**config.mk**
```make
export PLATFORM = ihp-sg13g2
export DESIGN_NAME = axis_multich_decimator
export DESIGN_NICKNAME = d
export VERILOG_FILES = /design/src/rtl/axis_decimator_pkg.sv /design/src/rtl/axis_decimator_lane.sv /design/src/rtl/axis_multich_decimator.sv
export SDC_FILE = /design/constraint.sdc
export NUM_CORES = 1
export LEC_CHECK = 0
export ABC_AREA = 1
export BUFFER_PORTS_ARGS = -buffer_cell sg13g2_buf_2
export CAP_MARGIN = 20
export CELL_PAD_IN_SITES_DETAIL_PLACEMENT = 1
export CELL_PAD_IN_SITES_GLOBAL_PLACEMENT = 2
export CORE_UTILIZATION = 37
export CTS_BUF_LIST = sg13g2_buf_4 sg13g2_buf_8 sg13g2_buf_16
export DETAILED_ROUTE_END_ITERATION = 10
export PLACE_DENSITY_LB_ADDON = 0.15
export SKIP_CTS_REPAIR_TIMING = 1
export SLEW_MARGIN = 20
export SYNTH_ARGS = -nofsm -noshare
export SYNTH_HDL_FRONTEND = slang
export SYNTH_HIERARCHICAL = 1
export SYNTH_SLANG_ARGS = --single-unit
```
**constraint.sdc**
```tcl
create_clock -name aclk -period 3.32 [get_ports aclk]
set_input_delay 0.332 -clock aclk [delete_from_list [all_inputs] [get_ports aclk]]
set_output_delay 0.332 -clock aclk [all_outputs]
set_load 0.01 [all_outputs]
```
**src/rtl/axis_decimator_pkg.sv**
```systemverilog
// axis_decimator_pkg: shared widths and helpers for the multi-channel decimator.
// Sizes the accumulator, clamps the requested decimation and locates lanes in a packed word.
package axis_decimator_pkg;

   // Width of the log2_dec request and of the active decimation register
   localparam int DEC_W = 4;

   // Accumulator width: one sample plus headroom for 2^max_log2 additions
   function automatic int ACC_W(input int sig_w, input int max_log2);
      return sig_w + max_log2;
   endfunction

   // Requests above the supported maximum fall back to the maximum
   function automatic logic [DEC_W-1:0] clamp_log2(input logic [DEC_W-1:0] req,
                                                   input int max_log2);
      if (int'(req) > max_log2) begin
         return DEC_W'(max_log2);
      end
      return req;
   endfunction

   // LSB position of lane k in a word with the given lane pitch
   function automatic int lane_lsb(input int k, input int pitch);
      return k * pitch;
   endfunction

endpackage

```
**src/rtl/axis_decimator_lane.sv**
```systemverilog
// axis_decimator_lane: one lane of the decimator. Sign-extends each sample, sums a block
// and presents the rescaled block result combinationally on the last sample.
// Optional macro AXIS_DECIMATOR_ROUND_EN adds half an LSB before the shift (round-half-up);
// without it the shift floors.
module axis_decimator_lane
   import axis_decimator_pkg::*;
#(
   parameter int SIG_WIDTH    = 14,
   parameter int MAX_LOG2_DEC = 8
)(
   input  logic                 aclk,
   input  logic                 aresetn,
   input  logic [SIG_WIDTH-1:0] i_sample,
   input  logic                 i_valid,
   input  logic                 i_first,
   input  logic [DEC_W-1:0]     i_dec,
   output logic [SIG_WIDTH-1:0] o_result
);

   localparam int AW = ACC_W(SIG_WIDTH, MAX_LOG2_DEC);
   // One extra bit so the rounding constant can never wrap the full-scale sum
   localparam int TW = AW + 1;

   logic signed [AW-1:0] r_acc;
   logic signed [AW-1:0] w_ext;
   logic signed [AW-1:0] w_sum;
   logic signed [TW-1:0] w_round;
   logic signed [TW-1:0] w_total;
   logic signed [TW-1:0] w_shifted;
   logic                 w_unused_hi;

   assign w_ext = AW'($signed(i_sample));
   // A new block restarts from the sample itself, discarding the previous sum
   assign w_sum = i_first ? w_ext : (r_acc + w_ext);

`ifdef AXIS_DECIMATOR_ROUND_EN
   assign w_round = (i_dec == '0) ? '0 : (TW'(1) <<< (i_dec - DEC_W'(1)));
`else
   assign w_round = '0;
`endif

   assign w_total   = TW'(w_sum) + w_round;
   assign w_shifted = w_total >>> i_dec;
   // The mean of in-range samples always fits back into SIG_WIDTH bits
   assign o_result    = w_shifted[SIG_WIDTH-1:0];
   assign w_unused_hi = ^w_shifted[TW-1:SIG_WIDTH];

   // Running block sum, updated on every accepted sample
   always_ff @(posedge aclk or negedge aresetn) begin
      if (!aresetn) begin
         r_acc <= '0;
      end else if (i_valid) begin
         r_acc <= w_sum;
      end
   end

endmodule

```
**src/rtl/axis_multich_decimator.sv**
```systemverilog
// axis_multich_decimator: block-averaging decimator for NUM_CH packed ADC lanes with a
// backpressured AXI-stream result register and a sticky overrun flag.
// Optional macro AXIS_DECIMATOR_ROUND_EN (used inside axis_decimator_lane) enables rounding.
module axis_multich_decimator
   import axis_decimator_pkg::*;
#(
   parameter int NUM_CH       = 2,
   parameter int LANE_WIDTH   = 16,
   parameter int SIG_WIDTH    = 14,
   parameter int OUT_WIDTH    = 16,
   parameter int MAX_LOG2_DEC = 8
)(
   input  logic                        aclk,
   input  logic                        aresetn,
   input  logic [NUM_CH*LANE_WIDTH-1:0] S_AXIS_SIGNAL_tdata,
   input  logic                        S_AXIS_SIGNAL_tvalid,
   input  logic [DEC_W-1:0]            log2_dec,
   input  logic                        overrun_clr,
   output logic [NUM_CH*OUT_WIDTH-1:0] M_AXIS_tdata,
   output logic                        M_AXIS_tvalid,
   input  logic                        M_AXIS_tready,
   output logic                        overrun
);

   localparam int CNT_W = (MAX_LOG2_DEC < 1) ? 1 : MAX_LOG2_DEC;

   logic                        r_init;
   logic [DEC_W-1:0]            r_dec_active;
   logic [CNT_W-1:0]            r_cnt;
   logic [NUM_CH*OUT_WIDTH-1:0] r_tdata;
   logic                        r_tvalid;
   logic                        r_overrun;

   logic [DEC_W-1:0]            w_dec_req;
   logic [DEC_W-1:0]            w_dec;
   logic [CNT_W-1:0]            w_cnt_max;
   logic                        w_first;
   logic                        w_last;
   logic                        w_result;
   logic                        w_load;
   logic [NUM_CH*OUT_WIDTH-1:0] w_out_word;
   logic [NUM_CH-1:0]           w_unused_pad;

   assign w_dec_req = clamp_log2(log2_dec, MAX_LOG2_DEC);
   // The first edge after reset is itself a block boundary, so the request applies directly
   assign w_dec     = r_init ? w_dec_req : r_dec_active;
   assign w_cnt_max = CNT_W'((32'd1 << w_dec) - 32'd1);
   assign w_first   = (r_cnt == '0);
   assign w_last    = (r_cnt == w_cnt_max);
   assign w_result  = S_AXIS_SIGNAL_tvalid && w_last;
   assign w_load    = w_result && (!r_tvalid || M_AXIS_tready);

   generate
      for (genvar gi = 0; gi < NUM_CH; gi++) begin : g_lane
         logic [SIG_WIDTH-1:0] w_lane_res;

         axis_decimator_lane #(
            .SIG_WIDTH    (SIG_WIDTH),
            .MAX_LOG2_DEC (MAX_LOG2_DEC)
         ) u_lane (
            .aclk     (aclk),
            .aresetn  (aresetn),
            .i_sample (S_AXIS_SIGNAL_tdata[lane_lsb(gi, LANE_WIDTH) +: SIG_WIDTH]),
            .i_valid  (S_AXIS_SIGNAL_tvalid),
            .i_first  (w_first),
            .i_dec    (w_dec),
            .o_result (w_lane_res)
         );

         assign w_out_word[lane_lsb(gi, OUT_WIDTH) +: OUT_WIDTH] = OUT_WIDTH'($signed(w_lane_res));

         // Pad bits above the significant field of each input lane carry no information
         if (LANE_WIDTH > SIG_WIDTH) begin : g_pad
            assign w_unused_pad[gi] =
               ^S_AXIS_SIGNAL_tdata[lane_lsb(gi, LANE_WIDTH) + SIG_WIDTH +: LANE_WIDTH - SIG_WIDTH];
         end else begin : g_nopad
            assign w_unused_pad[gi] = 1'b0;
         end
      end
   endgenerate

   // Block sequencing: sample counter and boundary-only latch of the decimation factor
   always_ff @(posedge aclk or negedge aresetn) begin
      if (!aresetn) begin
         r_init       <= 1'b1;
         r_dec_active <= '0;
         r_cnt        <= '0;
      end else begin
         r_init <= 1'b0;
         if (r_init) begin
            r_dec_active <= w_dec_req;
         end
         if (S_AXIS_SIGNAL_tvalid) begin
            if (w_last) begin
               r_cnt        <= '0;
               r_dec_active <= w_dec_req;
            end else begin
               r_cnt <= r_cnt + CNT_W'(1);
            end
         end
      end
   end

   // Output register: load when free or draining, otherwise hold the pending word
   always_ff @(posedge aclk or negedge aresetn) begin
      if (!aresetn) begin
         r_tdata  <= '0;
         r_tvalid <= 1'b0;
      end else if (w_load) begin
         r_tdata  <= w_out_word;
         r_tvalid <= 1'b1;
      end else if (M_AXIS_tready) begin
         r_tvalid <= 1'b0;
      end
   end

   // Sticky overrun: a result that finds the register blocked is lost; loss beats clear
   always_ff @(posedge aclk or negedge aresetn) begin
      if (!aresetn) begin
         r_overrun <= 1'b0;
      end else if (w_result && r_tvalid && !M_AXIS_tready) begin
         r_overrun <= 1'b1;
      end else if (overrun_clr) begin
         r_overrun <= 1'b0;
      end
   end

   assign M_AXIS_tdata  = r_tdata;
   assign M_AXIS_tvalid = r_tvalid;
   assign overrun       = r_overrun;

endmodule
```
==> flow_summary_export.csv, run 1 <==
group,metric,value,unit
setup_path,critPathMaxStageDelay,200,ps
global_route,grt_pass1_wl,51.5,mm
cts,clkTransAtPathRegs,30,ps
drt,first_pass_iters,4,
drt,drt-vias-per-instance,5.89,
sta,fin_crit_sh,86.8,%
power,ir_drop,12.9,mV
drt,vias,7999,
yosys,postSynthCellCount,1229,
floorplan,die_w,232,um
setup_path,cp_common_cell,"nand3_1",
run,drv_cap,0,
yosys,yosys_warnings,5,
yosys,yosysSeqAreaShare,29.7,%
cells_and_area,fin_area,15600,um^2
sta,finalHoldViolations,0,
yosys,synth_nets,1270,
floorplan,die_h,232,um
sta,relSlewSlack,87.9,%
cells_and_area,antenna_cells,0,
yosys,synth_common_cells,"nand2_1, a21oi_1, inv_1",
yosys,netlist.area_leader.share,29.7,%
sta,layout_min_cycle_time,2880,ps
sta,drv_slew,0,
sta,drv_fanout,1,
global_route,grt_pass1_vias,8215,
outcome,violations,"max-fanout violations",
floorplan,ios,75,
cells_and_area,area_growth,8.69,%
cells_and_area,finalNonFillerCells,1359,
setup_path,r2r_setup_slack,440,ps
cts,cts_root_buf,"buf_8",
sta,setup_viol,0,
drt,drcViolationCount,0,
yosys,synthesis.area,14400,um^2
cells_and_area,nNetsFinal,1393,
cts,cts_tree,"done",
setup_path,worst-setup-path-type,"flip-flop to flip-flop",
sta,fmax,0.347,GHz
floorplan,dieArea,53800,um^2
placed_design,place_ws,150,ps
sta,clock-skew-final,3.76,ps
sta,grt_setup_unrepaired,"no",
floorplan,tap_cells,0,
yosys,synth.most_common_cell,"nand2_1",
drt,routed_wl,32.0,mm
setup_path,worstPathArrival,3060,ps
min_path,hp-class,"input port to flip-flop",
floorplan,row_count,51,
cells_and_area,n_fill_cell,2938,
global_route,grt_use_total,7.97,%
drt,drt_iter0_drc,349,
setup_path,crit_path_start_kind,"flip-flop",
yosys,synth_area_per_cell,11.7,um^2
yosys,synth_flop_cell,"dfrbpq_1",
drt,wl_per_cell,23.6,um
placed_design,place_area,14800,um^2
yosys,synth.distinct_cells,35,
cells_and_area,drive_gt1_share,11.8,%
placed_design,gp_congestion,0.475,
floorplan,initial_core_util,37.9,%
placed_design,io_buffers,70,
global_route,antenna_found_initial,0,
floorplan,core,37800,um^2
power,power.density,392,nW/um^2
sta,setup_slack,437,ps
yosys,synth_area_leader_cell,"dfrbpq_1",
drt,ant_nets,0,
cts,clockBufferDepth,2,
setup_path,cp-end-kind,"flip-flop",
cts,clock-sinks,87,
global_route,grt_overflow,0,
cts,cts_buffers,17,
outcome,status,"finished with violations",
yosys,synth_area_leaders,"dfrbpq_1, nand2_1, a21oi_1",
setup_path,required,3500,ps
sta,finalSetupTns,0,ps
power,p_leak,1330,nW
yosys,ys_seq_elements,87,
placed_design,place_inst,1331,
sta,tightest_slew,303,ps
cts,clock_latency,300,ps
placed_design,dp_hpwl,26.6,mm
setup_path,critPathSlowestCell,"dfrbpq_1",
global_route,grt_max_degree,17,
cts,htreeDepth,4,
setup_path,path_max_fanout,3,
## critical path, delay by kind of cell (launching register included)
| family | cells | cell delay (ps) |
|---|---|---|
| and+or+nand+nor | 27 | 2410 |
| DFF | 1 | 200 |
| AOI/OAI and AO/OA | 1 | 150 |
## report_power, final
part | total, mW | internal [mW] | switching [mW]
clock | 1.09 | 0.730 | 0.359
sequential | 2.28 | 2.05 | 0.236
combinational | 2.75 | 1.07 | 1.68
total | 6.12 | 3.85 | 2.27
## routing by layer
metal   global-route usage, %  wire (um)  up-vias
Metal1                      -          -     4308
Metal2                   21.2      18700     3631
Metal3                   11.7      12900       60
Metal4                      0        449        0
Metal5                      0          0        -
## final timing paths
check | from | endpoint | depth (start not counted)
worst min register to register | M_AXIS_tdata[11]$_DFFE_PN0P_ | M_AXIS_tdata[11]$_DFFE_PN0P_ | 2
max in group asynchronous | aresetn | g_lane[0].u_lane/r_acc[3]$_DFFE_PN0P_ | 4
worst max register to register | g_lane[1].u_lane/r_acc[0]$_DFFE_PN0P_ | M_AXIS_tdata[20]$_DFFE_PN0P_ | 28
worst max-delay path | g_lane[1].u_lane/r_acc[0]$_DFFE_PN0P_ | M_AXIS_tdata[20]$_DFFE_PN0P_ | 28
worst min-delay path | overrun_clr | overrun$_DFFE_PN0P_ | 3
min in group asynchronous | aresetn | M_AXIS_tdata[19]$_DFFE_PN0P_ | 1
## cells in the final DEF, fill, tap and decap left out, drive strengths merged
cell type,instances
nand2b,29
nand4,37
a221oi,2
nor3,7
tiehi,1
nor2,100
a22oi,4
nand3b,3
or2,4
nor2b,22
a21oi,135
inv,141
dfrbpq,87
xnor2,10
buf,187
o21ai,76
mux2,10
nand3,102
a21o,22
and4,1
nand2,337
xor2,16
and2,18
and3,8
## final cells by class
| class | instances | area (um^2) | area share [%] |
|---|---|---|---|
| sequential | 87 | 4260 | 27.3 |
| multi-input combinational | 943 | 8440 | 54.1 |
| tie | 1 | 7.26 | 0.0465 |
| timing repair buffer | 170 | 1360 | 8.73 |
| inverter | 132 | 742 | 4.75 |
| clock inverter | 9 | 49.0 | 0.314 |
| clock buffer | 17 | 749 | 4.80 |
## state kept, by name (all words and copies together) (netlist names)
register and count:
r_cnt 8, r_dec_active 4, r_init 1, M_AXIS_tdata 28, overrun 1, g_lane.u_lane/r_acc 44, M_AXIS_tvalid 1
## cell families after synthesis
group                  Yosys count  share of synthesized area (%)
AO/OA/AOI/OAI                  239                           15.9
multiplexers                    10                           1.29
XOR/XNOR                        26                           2.63
AND/OR/NAND/NOR                668                           39.0
flip-flops                      87                           29.7
other                            1                         0.0505
buffers and inverters          198                           11.5
## metrics by stage
stage | hold slack (ps) | power, mW | utilization [%]
after detailed placement | 282 | 5.08 | 39.1
after CTS | 196 | 6.20 | 41.2
final | 225 | 6.12 | 41.2
after global routing | 199 | 6.65 | 41.2
after floorplan | 289 | 4.30 | -
after global placement | 282 | 5.02 | 39.1
(Power assumes the default switching activity.)
==> inputs of run 2 (changes only) <==
==> constraint.sdc (replaced) <==
create_clock -name aclk -period 3.3 [get_ports aclk]
set_input_delay 0.33 -clock aclk [delete_from_list [all_inputs] [get_ports aclk]]
set_output_delay 0.33 -clock aclk [all_outputs]
set_load 0.01 [all_outputs]
==> flow_summary_export.csv, run 2 (synthesis gave the netlist of run 1 again) <==
group,metric,value,unit
global_route,grt_pass1_wl,52.1,mm
cells_and_area,layout_commonest_cell,"nand2_1",
placed_design,dp_hpwl,26.7,mm
drt,drt-vias-per-instance,5.87,
sta,finalHoldViolations,0,
global_route,grt_overflow,0,
drt,ant_nets,0,
cts,cts_buffers,17,
placed_design,io_buffers,70,
setup_path,crit_path_start_kind,"flip-flop",
placed_design,gp_congestion,0.477,
setup_path,critPathMaxStageDelay,200,ps
sta,fmax,0.348,GHz
cells_and_area,final_util,41.2,%
floorplan,tap_cells,0,
global_route,gr-usage-metal3,12.1,%
cells_and_area,largest_reg_flops,44,
sta,relSlewSlack,89.1,%
global_route,grtUsagemetal2,21.1,%
floorplan,die_w,232,um
placed_design,place_ws,174,ps
global_route,antenna_found_initial,0,
sta,drv_fanout,1,
power,p_int,3.88,mW
power,p_sw_share,37.2,%
cts,cts_root_buf,"buf_8",
setup_path,cp-startpoint,"g_lane[1].u_lane/r_acc[0]$_DFFE_PN0P_",
global_route,busiest_layer,"Metal2",
cts,htreeDepth,4,
setup_path,worstPathArrival,3060,ps
cells_and_area,nNetsFinal,1393,
drt,routed_wl,32.1,mm
outcome,status,"finished with violations",
cells_and_area,layout_common_cells,"nand2_1, a21oi_1, inv_1",
min_path,min-delay-start,"overrun_clr",
sta,clock-skew-final,14.7,ps
floorplan,dieArea,53800,um^2
setup_path,path_max_fanout,3,
power,clock_power_share,17.8,%
floorplan,die_h,232,um
cells_and_area,area_growth,8.71,%
setup_path,cp_common_cell,"nand3_1",
power,pwr-share-seq,37.2,%
cells_and_area,multi_input_area,8440,um^2
cells_and_area,antenna_cells,0,
power,ir_drop,8.43,mV
setup_path,required,3480,ps
sta,tightest_slew,274,ps
sta,setup_slack,422,ps
drt,first_pass_iters,5,
sta,fin_crit_sh,87.2,%
floorplan,initial_core_util,37.9,%
drt,vias,7983,
setup_path,cp-end-kind,"flip-flop",
sta,setup_viol,0,
cells_and_area,fin_area,15600,um^2
setup_path,r2r_setup_slack,420,ps
drt,wl_metal4,312,um
cells_and_area,top_register,"g_lane.u_lane/r_acc",
run,drv_cap,0,
power,power.density,395,nW/um^2
sta,finalSetupTns,0,ps
cts,cts_tree,"done",
setup_path,worst-setup-path-type,"flip-flop to flip-flop",
power,pwr-share-comb,45.0,%
cts,clockBufferDepth,2,
cts,clock-sinks,87,
drt,drcViolationCount,0,
cells_and_area,register_area,4260,um^2
floorplan,ios,75,
power,switching_power,2.30,mW
sta,layout_min_cycle_time,2880,ps
sta,drv_slew,0,
min_path,hp-class,"input port to flip-flop",
floorplan,core,37800,um^2
outcome,violations,"max-fanout violations",
drt,dr_wl_metal3,13.1,mm
drt,metal2_length,18.7,mm
setup_path,r2r_start,"g_lane[1].u_lane/r_acc[0]$_DFFE_PN0P_",
cells_and_area,n_fill_cell,2914,
sta,grt_setup_unrepaired,"no",
cts,clkTransAtPathRegs,30,ps
setup_path,critPathSlowestCell,"dfrbpq_1",
global_route,grt_max_degree,17,
power,p_leak,1330,nW
floorplan,row_count,51,
global_route,grt_use_total,8.06,%
placed_design,place_area,14800,um^2
drt,wl_per_cell,23.6,um
cts,clock_latency,310,ps
global_route,grt_pass1_vias,8385,
cells_and_area,drive_gt1_share,11.9,%
global_route,use_metal4,0.0485,%
drt,drt_iter0_drc,334,
run 2: per-stage QoR:
stage	instances	total power, mW	hold slack (ps)
finish	1359	6.17	213
global route	1359	6.69	176
CTS	1357	6.24	187
detailed placement	1331	5.12	284
global placement	1331	5.06	280
floorplan	1229	4.33	289
run 2: critical path: cells and delay by family (launching register included):
kind             cells  cell delay [ps]
AND/OR/NAND/NOR     27             2400
flip-flops           1              200
AO/OA/AOI/OAI        1              160
run 2: final cells by class:
cell class / instances / area share, %
multi-input combinational: 943 / 54.0
tie: 1 / 0.0465
inverter: 132 / 4.75
sequential: 87 / 27.3
clock buffer: 17 / 4.80
clock inverter: 9 / 0.314
timing repair buffer: 170 / 8.74
run 2: worst paths after layout:
check,end,depth (start not counted)
max,M_AXIS_tdata[20]$_DFFE_PN0P_,28
min,overrun$_DFFE_PN0P_,3
min in group asynchronous,M_AXIS_tdata[12]$_DFFE_PN0P_,1
max in group asynchronous,g_lane[0].u_lane/r_acc[4]$_DFFE_PN0P_,4
max reg2reg,M_AXIS_tdata[20]$_DFFE_PN0P_,28
min reg2reg,M_AXIS_tdata[10]$_DFFE_PN0P_,2
run 2: power by group through the flow:
stage / Clock, mW / Combinational (mW) / Sequential [mW]
6_report: 1.10 / 2.78 / 2.30
5_1_grt: 1.16 / 3.17 / 2.35
4_1_cts: 1.11 / 2.81 / 2.31
3_5_place_dp: 0 / 2.80 / 2.32
3_3_place_gp: 0 / 2.75 / 2.31
2_1_floorplan: 0 / 2.06 / 2.27
run 2: per-layer routing:
metal,vias to the layer above,part of all wire (%)
Metal1,4314,-
Metal2,3613,58
Metal3,56,41
Metal4,0,0.97
Metal5,-,0
==> inputs of run 3 (changes only) <==
--- a/config.mk
+++ b/config.mk
@@ -10,8 +10,8 @@
 export CAP_MARGIN = 20
 export CELL_PAD_IN_SITES_DETAIL_PLACEMENT = 1
 export CELL_PAD_IN_SITES_GLOBAL_PLACEMENT = 2
-export CORE_UTILIZATION = 37
-export CTS_BUF_LIST = sg13g2_buf_4 sg13g2_buf_8 sg13g2_buf_16
+export CORE_UTILIZATION = 38
+export CTS_BUF_LIST = sg13g2_buf_2 sg13g2_buf_4 sg13g2_buf_8
 export DETAILED_ROUTE_END_ITERATION = 10
 export PLACE_DENSITY_LB_ADDON = 0.15
 export SKIP_CTS_REPAIR_TIMING = 1
==> flow_summary_export.csv, run 3 (synthesis gave the netlist of run 1 again) <==
group,metric,value,unit
outcome,status,"finished with violations",
outcome,violations,"max-fanout violations",
setup_path,worstPathArrival,3000,ps
setup_path,path_max_fanout,3,
cts,clkTransAtPathRegs,30,ps
cts,cts_root_buf,"buf_8",
cts,cts_buffers,17,
floorplan,core,37400,um^2
floorplan,initial_core_util,38.4,%
global_route,grt_pass1_wl,52.3,mm
sta,relSlewSlack,85.2,%
sta,setup_viol,0,
power,clock_power_share,11.9,%
power,p_leak,1300,nW
cells_and_area,nNetsFinal,1392,
cts,clockBufferDepth,2,
sta,fin_crit_sh,87.2,%
floorplan,tap_cells,0,
drt,drt-vias-per-instance,5.84,
floorplan,die_w,229,um
power,pwr-share-comb,48.4,%
drt,wl_per_cell,23.7,um
drt,ant_nets,0,
cells_and_area,drive_gt1_share,11.8,%
power,ir_drop,7.39,mV
placed_design,place_area,14800,um^2
min_path,hp-class,"input port to flip-flop",
setup_path,r2r_setup_slack,420,ps
drt,drcViolationCount,0,
global_route,grt_overflow,0,
cts,htreeDepth,4,
sta,finalHoldViolations,0,
placed_design,place_inst,1332,
run,drv_cap,0,
global_route,grt_pass1_vias,8355,
setup_path,crit_path_start_kind,"flip-flop",
sta,grt_setup_unrepaired,"no",
floorplan,row_count,51,
cells_and_area,multi_input_area,8440,um^2
sta,tightest_slew,371,ps
floorplan,die_h,229,um
cells_and_area,largest_reg_flops,44,
cells_and_area,finalNonFillerCells,1358,
placed_design,place_ws,179,ps
cts,cts_tree,"done",
sta,setup_slack,421,ps
power,switching_power,2.24,mW
cells_and_area,register_area,4260,um^2
sta,drv_slew,0,
cells_and_area,n_fill_cell,2942,
floorplan,ios,75,
floorplan,dieArea,52600,um^2
setup_path,cp-end-kind,"flip-flop",
sta,drv_fanout,1,
drt,first_pass_iters,4,
power,p_sw_share,38.8,%
cts,clock_latency,240,ps
global_route,antenna_found_initial,0,
drt,vias,7928,
cells_and_area,antenna_cells,0,
setup_path,worst-setup-path-type,"flip-flop to flip-flop",
global_route,grt_use_total,8.29,%
drt,routed_wl,32.2,mm
cells_and_area,final_util,40.8,%
sta,finalSetupTns,0,ps
drt,drt_iter0_drc,320,
power,power.density,378,nW/um^2
sta,clock-skew-final,9.93,ps
placed_design,gp_congestion,0.472,
sta,fmax,0.347,GHz
setup_path,required,3420,ps
power,pwr-share-seq,39.7,%
placed_design,io_buffers,70,
sta,layout_min_cycle_time,2880,ps
cells_and_area,layout_common_cells,"nand2_1, a21oi_1, inv_1",
global_route,grt_max_degree,17,
cells_and_area,layout_commonest_cell,"nand2_1",
power,p_int,3.52,mW
cells_and_area,area_growth,6.20,%
placed_design,dp_hpwl,26.7,mm
cts,clock-sinks,87,
cells_and_area,fin_area,15300,um^2
cells_and_area,top_register,"g_lane.u_lane/r_acc",
[run 3: changes by cell type in the layout (fill, tap and decap cells not counted)]
cell / delta
buf_1: +1
buf_16: -16
buf_2: -2
buf_8: +16
[run 3: final timing paths]
kind | startpoint | cells after the start | to
max in group asynchronous | aresetn | 4 | g_lane[0].u_lane/r_acc[14]$_DFFE_PN0P_
hold reg to reg | M_AXIS_tdata[27]$_DFFE_PN0P_ | 2 | M_AXIS_tdata[27]$_DFFE_PN0P_
hold / removal | overrun_clr | 3 | overrun$_DFFE_PN0P_
setup reg to reg | g_lane[0].u_lane/r_acc[0]$_DFFE_PN0P_ | 26 | M_AXIS_tdata[10]$_DFFE_PN0P_
min in group asynchronous | aresetn | 1 | r_dec_active[1]$_DFF_PN0_
setup / recovery | g_lane[0].u_lane/r_acc[0]$_DFFE_PN0P_ | 26 | M_AXIS_tdata[10]$_DFFE_PN0P_
[run 3: stage by stage]
step                power, mW  hold slack (ps)
global placement         5.06              285
floorplan                4.33              289
detailed placement       5.12              285
global route             6.27              243
CTS                      5.84              252
finish                   5.76              279
[run 3: worst max-delay path, cell delays in order (launching register included)]
cell and delay, ps:
dfrbpq_1 200, nand2_2 70, o21ai_1 190, nand2_2 100, nand3_1 70, nand3_1 120, nand2_2 50, nand3_1 120
nand2_2 60, nand3_1 130, nand2_2 60, nand3_1 120, nand2_2 60, nand3_1 110, nand2_2 70, nand4_1 110
nand2_2 70, nand4_1 170, nand3_1 80, nand3_1 150, nand3_1 90, nand2_2 70, nand2_1 50, nand3_1 100
a21oi_1 110, nand4_1 160, nand2_1 50
[run 3: area by class of cell]
| class | instances | area share, % |
|---|---|---|
| sequential | 87 | 27.9 |
| clock inverter | 9 | 0.321 |
| inverter | 132 | 4.87 |
| tie | 1 | 0.0476 |
| timing repair buffer | 169 | 8.87 |
| multi-input combinational | 943 | 55.3 |
| clock buffer | 17 | 2.63 |
[run 3: power by group through the flow]
stage                     clock, mW  sequential (mW)  combinational [mW]
final                         0.686             2.29                2.79
after global placement            0             2.30                2.76
after floorplan                   0             2.27                2.06
after detailed placement          0             2.30                2.82
after global routing          0.747             2.34                3.19
after CTS                     0.707             2.30                2.83
[run 3: routing by layer]
metal / up-vias / routed length (um) / global-route usage, %
Metal1: 4320 / - / -
Metal2: 3551 / 19300 / 22.0
Metal3: 57 / 12700 / 12.1
Metal4: 0 / 267 / 0
Metal5: - / 0 / 0
